### src/rtl/ddr_stream_unpacker.sv
// Unpacks WORD_WIDTH FIFO words into a DATA_WIDTH sample stream with row/frame framing.
// First sample lands two cycles after the read strobe; stall_i gates emission and reads.
module ddr_stream_unpacker #(
  parameter int DATA_WIDTH  = 8,
  parameter int WORD_WIDTH  = 64,
  parameter int STRING_LEN  = 224,
  parameter int CHANNEL_NUM = 3,
  parameter int STRING_NUM  = 224,
  parameter int HOLD_DATA   = 1
) (
  input  logic                         clk,
  input  logic                         reset_n,
  input  logic [WORD_WIDTH-1:0]        fifo_q_i,
  input  logic                         fifo_empty_i,
  output logic                         fifo_rd_o,
  input  logic                         stall_i,
  output logic signed [DATA_WIDTH-1:0] data_o,
  output logic                         data_valid_o,
  output logic                         sop_o,
  output logic                         eop_o,
  output logic                         sof_o,
  output logic                         eof_o
);

  localparam int BPW       = WORD_WIDTH / DATA_WIDTH;
  localparam int ROW_BYTES = STRING_LEN * CHANNEL_NUM;
  localparam int IDX_W     = (BPW > 1) ? $clog2(BPW) : 1;
  localparam int COL_W     = (ROW_BYTES > 1) ? $clog2(ROW_BYTES) : 1;
  localparam int ROW_W     = (STRING_NUM > 1) ? $clog2(STRING_NUM) : 1;
  localparam int PACE_W    = (HOLD_DATA > 1) ? $clog2(HOLD_DATA) : 1;

  // READ covers the cycle the registered read strobe is high; the word arrives in LOAD.
  typedef enum logic [1:0] {IDLE, READ, LOAD, EMIT} state_t;

  state_t                  state, state_nxt;
  logic                    rd_nxt;
  logic [WORD_WIDTH-1:0]   shreg;
  logic [IDX_W-1:0]        byte_idx;
  logic [PACE_W-1:0]       pace_cnt;
  logic [COL_W-1:0]        col_cnt;
  logic [ROW_W-1:0]        row_cnt;

  logic [WORD_WIDTH-1:0]   cur_word;
  logic [IDX_W-1:0]        cur_idx;
  logic                    can_emit;
  logic                    last_in_word;
  logic                    col_last;
  logic                    row_last;

  // LOAD emits straight from the FIFO data so the first sample costs no extra cycle.
  always_comb begin
    cur_word     = (state == LOAD) ? fifo_q_i : shreg;
    cur_idx      = (state == LOAD) ? '0 : byte_idx;
    can_emit     = ((state == LOAD) || (state == EMIT)) && (pace_cnt == '0) && !stall_i;
    last_in_word = (cur_idx == IDX_W'(BPW - 1));
    col_last     = (col_cnt == COL_W'(ROW_BYTES - 1));
    row_last     = (row_cnt == ROW_W'(STRING_NUM - 1));
  end

  always_comb begin
    state_nxt = state;
    rd_nxt    = 1'b0;
    unique case (state)
      IDLE: begin
        if (!fifo_empty_i && !stall_i) begin
          rd_nxt    = 1'b1;
          state_nxt = READ;
        end
      end
      READ: state_nxt = LOAD;
      LOAD, EMIT: begin
        state_nxt = EMIT;
        if (can_emit && last_in_word) begin
          if (!fifo_empty_i) begin
            rd_nxt    = 1'b1;
            state_nxt = READ;
          end else begin
            state_nxt = IDLE;
          end
        end
      end
      default: state_nxt = IDLE;
    endcase
  end

  always_ff @(posedge clk or negedge reset_n) begin
    if (!reset_n) begin
      state        <= IDLE;
      fifo_rd_o    <= 1'b0;
      shreg        <= '0;
      byte_idx     <= '0;
      pace_cnt     <= '0;
      col_cnt      <= '0;
      row_cnt      <= '0;
      data_o       <= '0;
      data_valid_o <= 1'b0;
      sop_o        <= 1'b0;
      eop_o        <= 1'b0;
      sof_o        <= 1'b0;
      eof_o        <= 1'b0;
    end else begin
      state        <= state_nxt;
      fifo_rd_o    <= rd_nxt;
      data_valid_o <= can_emit;
      sop_o        <= can_emit && (col_cnt == '0);
      eop_o        <= can_emit && col_last;
      sof_o        <= can_emit && (col_cnt == '0) && (row_cnt == '0);
      eof_o        <= can_emit && col_last && row_last;

      if (state == LOAD) begin
        shreg    <= fifo_q_i;
        byte_idx <= '0;
      end

      if (can_emit) begin
        data_o   <= cur_word[DATA_WIDTH-1:0];
        shreg    <= cur_word >> DATA_WIDTH;
        byte_idx <= cur_idx + IDX_W'(1);
        pace_cnt <= PACE_W'(HOLD_DATA - 1);
        if (col_last) begin
          col_cnt <= '0;
          row_cnt <= row_last ? '0 : row_cnt + ROW_W'(1);
        end else begin
          col_cnt <= col_cnt + COL_W'(1);
        end
      end else if (pace_cnt != '0) begin
        pace_cnt <= pace_cnt - PACE_W'(1);
      end
    end
  end

endmodule
### config.mk
export PLATFORM = ihp-sg13g2
export DESIGN_NAME = ddr_stream_unpacker
export DESIGN_NICKNAME = d
export VERILOG_FILES = /design/src/rtl/ddr_stream_unpacker.sv
export SDC_FILE = /design/constraint.sdc
export NUM_CORES = 1
export LEC_CHECK = 0
export BUFFER_PORTS_ARGS = -buffer_cell sg13g2_buf_2
export CORE_ASPECT_RATIO = 1.5
export CORE_MARGIN = 20
export CORE_UTILIZATION = 45
export DETAILED_ROUTE_END_ITERATION = 8
export PLACE_DENSITY = 0.73
export SLEW_MARGIN = 10
export SYNTH_ARGS = -nofsm -noshare
export SYNTH_HDL_FRONTEND = slang
export SYNTH_SLANG_ARGS = --single-unit
### constraint.sdc
create_clock -name clk -period 1.1 [get_ports clk]
set_clock_uncertainty 0.05 [all_clocks]
set_input_delay 0.055 -clock clk [delete_from_list [all_inputs] [get_ports clk]]
set_output_delay 0.055 -clock clk [all_outputs]
set_load 0.01 [all_outputs]
# Yosys cells after proc, flatten, opt, wreduce, memory -nomap -nowiden
# Index checks and enable logic that the tools add are counted.
[totals] reg_bits=102 input_bits=68 output_inout_bits=14 word_cells=57
[classes] add_sub_neg=4 eq_ne=7 n_mux=16 bitwise=1 reduce_logical=16
[ops] op="$mux 64" count=2
[ops] op="$add 10x1->10 const B" count=1
[ops] op="$eq 10x10->1 const B" count=1
[ops] op="$logic_not 10->1" count=1
[ops] op="$mux 10" count=1
[ops] op="$add 8x1->8 const B" count=1
[ops] op="$eq 8x8->1 const B" count=1
[ops] op="$logic_and 1x1->1" count=8
[ops] op="$logic_not 8->1" count=1
[ops] op="$mux 8" count=1
[ops] op="$mux 1" count=6
[ops] op="$mux 3" count=2
[ops] op="$pmux 2 s3" count=1
[ops] op="$eq 2x2->1 const B" count=2
[ops] op="$mux 2" count=2
[ops] op="$add 3x1->3 const B" count=1
[ops] op="$eq 3x3->1 const B" count=1
[ops] op="$eq 2x1->1 const B" count=1
[ops] op="$logic_not 1->1" count=2
[ops] op="$logic_not 2->1" count=1
[ops] op="$ne 2x2->1 const B" count=1
[ops] op="$pmux 1 s2" count=1
[ops] op="$reduce_and 2->1" count=1
[ops] op="$reduce_or 2->1" count=1
[ops] op="3 further kinds" count=3

# Longest topological paths before layout
# Gate-level depths: netlist (run 1).
[depth] depth_word=7 mapped_depth=6 depth_no_buf=4

# Worst setup path after synthesis (run 1)
# No wires, ideal clock.
[synth_timing] path_type="register to register" startpoint="register col_cnt[0]" endpoint="register row_cnt[7]" setup_ns=0.122 t_arrival_ns=0.923 required_time_ns=0.928 path_slack_ns=0.005 stages_incl_launch_ff=7 path_buffers=2 synth_period_minus_slack_ns=1.095 path_cell_list="dfrbpq_1 buf_8 nand4_1 or2_1 buf_4 nor3_2 mux2_1"
[synth_via] elab_chain_len=2
[synth_rtl] element="start: declaration" line_no="40" rtl="logic [COL_W-1:0] col_cnt;"
[synth_rtl] element="start signal: assignment" line_no="124" rtl="col_cnt <= col_cnt + COL_W'(1);"
[synth_rtl] element="$eq 10x10->1" line_no="56" rtl="col_last = (col_cnt == COL_W'(ROW_BYTES - 1));"
[synth_rtl] element="$reduce_and 2->1 (no line)"
[synth_rtl] element="end signal: assignment" line_no="122" rtl="row_cnt <= row_last ? '0 : row_cnt + ROW_W'(1);"
[synth_rtl] element="end: declaration" line_no="41" rtl="logic [ROW_W-1:0] row_cnt;"
# Every way passes these cells.
# A chain may end at the register's enable or synchronous reset.

# Worst setup path in the final report (run 1)
[layout_timing] startpoint="register col_cnt[0]" endpoint="register row_cnt[5]"
# Same word-level chain as after synthesis.

==> results of run 1 <==
state kept, by name, summed over array words and instances (netlist names):
signal        cells
fifo_rd_o         1
data_valid_o      1
eop_o             1
data_o            8
shreg            64
state             2
byte_idx          3
sop_o             1
col_cnt          10
row_cnt           8
eof_o             1
sof_o             1
power by group:
group	total, mW	switching [mW]	internal, mW
clock network	3.30	1.09	2.21
registers	6.73	0.221	6.51
logic	2.81	1.08	1.74
path summary, 6_finish.rpt:
kind	startpoint	end	depth (start not counted)
max reg2reg	col_cnt[0]$_DFFE_PN0P_	row_cnt[5]$_DFFE_PN0P_	6
min in group asynchronous	reset_n	byte_idx[0]$_DFF_PN0_	2
min reg2reg	col_cnt[4]$_DFFE_PN0P_	col_cnt[4]$_DFFE_PN0P_	1
min	fifo_q_i[12]	shreg[12]$_DFF_PN0_	3
max	col_cnt[0]$_DFFE_PN0P_	row_cnt[5]$_DFFE_PN0P_	6
max in group asynchronous	reset_n	shreg[58]$_DFF_PN0_	3
layout by cell type, fill, tap and decap left out, drive strengths merged:
cell type,synthesis,final
or2,1,1
nand3,3,3
mux2,130,130
nor4,6,6
dlygate4sd3,0,22
nand2,9,9
buf,23,164
a21o,2,2
dfrbpq,101,101
and3,2,2
inv,5,16
o21ai,3,3
and4,4,4
nor3,10,10
a21oi,4,4
nand2b,2,2
nand4,5,5
nand3b,2,2
and2,10,10
nor2,13,13
xor2,5,5
xnor2,10,10
nor2b,2,2
worst register-to-register path, stage by stage (launching register included):
cell and delay (ns):
dfrbpq_1 0.18, nand4_1 0.17, buf_2 0.13, nor2_2 0.14, buf_2 0.12, nand2_2 0.06, mux2_1 0.13
area by class of cell:
type	count	area, sq um
fill	913	7740
multi-input combinational	223	3390
inverter	5	27.2
clock inverter	11	59.9
clock buffer	17	749
timing repair buffer	169	1770
sequential	101	4950
stage by stage:
step	total power, mW	std cells
floorplan	8.75	352
global placement	9.40	470
detailed placement	9.50	470
CTS	12.9	518
global route	13.3	526
finish	12.8	526
logic make-up after synthesis:
family                 count (synthesis)  synth area share (%)
multiplexers                         130                  27.5
flip-flops                           101                  57.7
AND/OR/NAND/NOR                       69                  8.20
buffers and inverters                 28                  3.07
XOR/XNOR                              15                  2.54
AO/OA/AOI/OAI                          9                  1.04
per-layer routing:
metal,share of wire [%],vias to the layer above,GRT usage [%]
Metal5,0,-,0
Metal4,1.2,0,0
Metal3,41,19,9.33
Metal2,57,1426,17.3
Metal1,-,1662,-
timing repair:
item,in CTS,in global routing
endpoints found under the setup margin,12,53
endpoints found under the hold margin,26,2
setup buffers,0,6
hold buffers,20,2
resized for setup,1,9
pin swaps,1,6
==> flow_metrics.tcl, run 1 <==
set metrics [dict create \
    outcome "finished, violations left" \
    violations "fanout limit" \
    cp_cell_sequence "nand4_1 > buf_2 > nor2_2 > buf_2 > nand2_2 > mux2_1" \
    rows 44 \
    hpwlAfterDp_mm 11.3 \
    synth_cell_types 29 \
    synth_seq_cells 101 \
    die_w_um 153 \
    start_kind "flip-flop" \
    cts_tree "built" \
    worst_path_largest_cell_delay_ns 0.18 \
    drc_errors 0 \
    cts.clk_slew.worst_paths_ns 0.03 \
    dr.pass1.iters 4 \
    worst_ep_arrival_time_ns 1.22 \
    clk_latency_ns 0.30 \
    vias 3107 \
    critical_path_class "reg2reg" \
    max_cap_violations 0 \
    irDropWorstVdd_mv 15.4 \
    rsz0062_at_grt "true" \
    overflow 0 \
    cp_max_fo 7 \
    cp_top_family "simple AND/OR/NAND/NOR gates" \
    final_util_pct 58.6 \
    period_needed_ns 1.09 \
    synth_top_area_cell "dfrbpq_1" \
    gp_congestion 0.533 \
    io_buffers 81 \
    grt_first_pass_wirelength_mm 23.0 \
    slew_headroom_pct 90.3 \
    placedInstanceArea_sq_um 9670 \
    syn_nets 420 \
    cts.sinks 101 \
    start_util_pct 45.9 \
    synth_most_common_cell "mux2_1" \
    finalWorstSetupSlack_ns 0.0139 \
    wirelength_mm 14.8 \
    ys_top_cells_by_area "dfrbpq_1, mux2_1, xnor2_1, buf_2, and2_1" \
    cts_buffer_depth 2 \
    grt_max_degree 17 \
    yosysWarnings 1 \
    post_drt_wl_per_cell_um 28.1 \
    cpMostUsedCell "buf_2" \
    hp-class "in2reg" \
    first_iter_violations 137 \
    viasPerCell 5.91 \
    die_area_sq_um 31900 \
    slew_viol_final 0 \
    postRouteAntennaNets 0 \
    worst_ep_required_time_ns 1.23 \
    p_per_area_nw_per_um2 1170 \
    drv_fanout 1 \
    fin_area_sq_um 10900 \
    pre_cts_ws_ns -0.0121 \
    syn_area_per_cell_sq_um 24.4 \
    critPathSlowestCell "dfrbpq_1" \
    synth_top_area_share_pct 57.7 \
    whs_ns 0.00737 \
    cts_made_buffers 17 \
    grt_use_total_pct 6.42 \
    syn_to_final_growth_pct 27.6 \
    ios 82 \
    antenna_cells 0 \
    ys_dominant_reg_cell "dfrbpq_1" \
    max_freq_mhz 921 \
    syn_inst 352 \
    reg2reg_slack_ns 0.01 \
    worstMarginPinSlew_ns 0.244 \
    nets 585 \
    tns_ns 0 \
    ys_seq_area_share_pct 57.7 \
    grt_pass1_vias 3380 \
    hold_viol_final 0 \
    clock-root-buffer "buf_8" \
    cts_htree_levels 4 \
    tap_cells 0 \
    syn_area_sq_um 8580 \
    wl_metal2_mm 8.48 \
    end_kind "flip-flop" \
    metal3_length_mm 6.10 \
    setup_violations 0 \
    synth_common_cells "mux2_1, dfrbpq_1, buf_2" \
    critPathBufInv 2 \
    period_share_pct 98.7 \
    drive_gt1_share_pct 26.8 \
    core_sq_um 18700 \
    p_leak_nw 575 \
    routed-wl-metal4_um 180 \
    die_height_um 209 \
    antenna_found_initial 0 \
]
Note: power is estimated with default switching activity, not from simulation.
==> run 2, diff against run 1 <==
Settings changed: CORE_ASPECT_RATIO 1.5 to 2, CORE_MARGIN 20 to default.
==> flow_metrics.tcl, run 2 (same netlist as run 1, synthesis figures left out) <==
set metrics [dict create \
    period_needed_ns 1.11 \
    r2r_end "col_cnt[5]$_DFFE_PN0P_" \
    critPathBufInv 2 \
    r2r_cells 6 \
    slew_headroom_pct 89.0 \
    final_cell_mix "mux2_1, dfrbpq_1, buf_2" \
    cp_cell_sequence "nand4_1 > buf_2 > or2_2 > buf_2 > nor3_1 > a21o_1" \
    final_util_pct 59.6 \
    irDropWorstVdd_mv 13.1 \
    critical_path_class "reg2reg" \
    core_sq_um 18700 \
    cts_buffer_depth 2 \
    antenna_found_initial 0 \
    largest_reg_flops 64 \
    grt_pass1_vias 3402 \
    cp_top_family "simple AND/OR/NAND/NOR gates" \
    vias 3148 \
    comb_power_share_pct 22.4 \
    drive_gt1_share_pct 25.9 \
    post_drt_wl_per_cell_um 27.3 \
    cts.sinks 101 \
    wirelength_mm 14.6 \
    slew_viol_final 0 \
    worst_ep_arrival_time_ns 1.24 \
    ios 82 \
    cp_max_fo 6 \
    grt_max_degree 17 \
    p_per_area_nw_per_um2 1160 \
    antenna_cells 0 \
    finalWorstSetupSlack_ns -0.00864 \
    worst_hold_path.num_cells 3 \
    die_w_um 133 \
    regMostFlops "shreg" \
    cts.clk_slew.worst_paths_ns 0.03 \
    start_kind "flip-flop" \
    cpMostUsedCell "buf_2" \
    pwr-share-clk_pct 25.4 \
    worst_ep_required_time_ns 1.23 \
    clk_latency_ns 0.30 \
    swShare_pct 18.3 \
    setup_violations 1 \
    cts_tree "built" \
    violations "fanout limit, setup timing" \
    end_kind "flip-flop" \
    drv_fanout 1 \
    worst_path_largest_cell_delay_ns 0.19 \
    outcome "finished, violations left" \
    die_area_sq_um 30500 \
    rows 51 \
    grt_first_pass_wirelength_mm 22.8 \
    hold_start "fifo_q_i[19]" \
    first_iter_violations 119 \
    max_freq_mhz 902 \
    fin_area_sq_um 11100 \
    cts_made_buffers 17 \
    timing.rr.start "col_cnt[3]$_DFFE_PN0P_" \
    period_share_pct 101 \
    gp_congestion 0.515 \
    clock-root-buffer "buf_8" \
    start_util_pct 45.9 \
    pre_cts_ws_ns -0.0124 \
    grt_use_total_pct 6.82 \
    placedInstanceArea_sq_um 9740 \
    p_int_mw 10.5 \
    viasPerCell 5.91 \
    fillers 896 \
    nets 592 \
    rsz0062_at_grt "true" \
    hpwlAfterDp_mm 11.2 \
    die_height_um 230 \
    p_leak_nw 573 \
    mostFrequentLayoutCell "mux2_1" \
    reg2reg_slack_ns -0.009 \
    critPathSlowestCell "dfrbpq_1" \
    io_buffers 81 \
    p_sw_mw 2.37 \
    top_regs "shreg (64), col_cnt (10)" \
    cts_htree_levels 4 \
    drc_errors 0 \
    worstMarginPinSlew_ns 0.276 \
    hold_end "shreg[19]$_DFF_PN0_" \
    dr.pass1.iters 4 \
    max_cap_violations 0 \
    hold_viol_final 0 \
    power_frac_seq_pct 52.2 \
    overflow 0 \
    syn_to_final_growth_pct 29.8 \
    tap_cells 0 \
    hp-class "in2reg" \
    postRouteAntennaNets 0 \
]
[run 2: cell count changes in the layout (fill, tap and decap cells not counted), sizes merged]
cell / before / now
buf: 164 / 167
dlygate4sd3: 22 / 26
[run 2: worst max-delay path by stage]
stage	cells after the start	from	to	slack [ns]
after global placement	5	state[1]$_DFFE_PN0P_	shreg[33]$_DFF_PN0_	0.02
after detailed placement	5	state[1]$_DFFE_PN0P_	shreg[33]$_DFF_PN0_	-0.01
after floorplan	6	col_cnt[0]$_DFFE_PN0P_	row_cnt[7]$_DFFE_PN0P_	0.005
after global routing	6	col_cnt[3]$_DFFE_PN0P_	col_cnt[5]$_DFFE_PN0P_	-0.03
after CTS	6	state[1]$_DFFE_PN0P_	shreg[33]$_DFF_PN0_	0.004
final	6	col_cnt[3]$_DFFE_PN0P_	col_cnt[5]$_DFFE_PN0P_	-0.009
[run 2: power by group through the flow]
stage	Sequential [mW]	Combinational (mW)	Clock (mW)
final	6.74	2.90	3.28
after global routing	6.80	3.16	3.47
after CTS	6.74	2.86	3.33
after detailed placement	6.78	2.75	0
after global placement	6.76	2.66	0
after floorplan	6.77	1.99	0
[run 2: routing by layer]
layer   global-route usage, %  up-vias  wire length (um)
Metal5                      0        -                 0
Metal4                  0.124        0               228
Metal3                   9.93       39              6190
Metal2                   18.3     1416              8150
Metal1                      -     1693                 -
[run 2: worst min-delay path: stages]
cell	delay, ns
buf_2	0.05
mux2_1	0.10
mux2_1	0.09
[run 2: layout make-up]
type | instances | area (sq um) | area share [%]
Clock inverter | 11 | 59.9 | 0.538
Timing Repair Buffer | 176 | 1980 | 17.8
Clock buffer | 17 | 749 | 6.73
Multi-Input combinational cell | 223 | 3370 | 30.3
Sequential cell | 101 | 4950 | 44.5
Inverter | 5 | 27.2 | 0.244
[run 2: through the flow]
stage	TNS [ns]	hold slack (ns)	std cells	power, mW
6_report	-0.00864	0.0117	533	12.9
5_1_grt	-0.0347	0.000725	533	13.4
4_1_cts	0	0.000920	525	12.9
3_5_place_dp	-0.0238	0.151	472	9.53
3_3_place_gp	0	0.146	472	9.42
2_1_floorplan	0	0.0609	352	8.75
[run 2: timing repair]
action                                  CTS  global route
setup buffers                             1             7
pin swaps                                 0             7
endpoints found under the hold margin    28             3
hold buffers                             24             2
endpoints found under the setup margin   19            42
gates resized for setup                   4            12
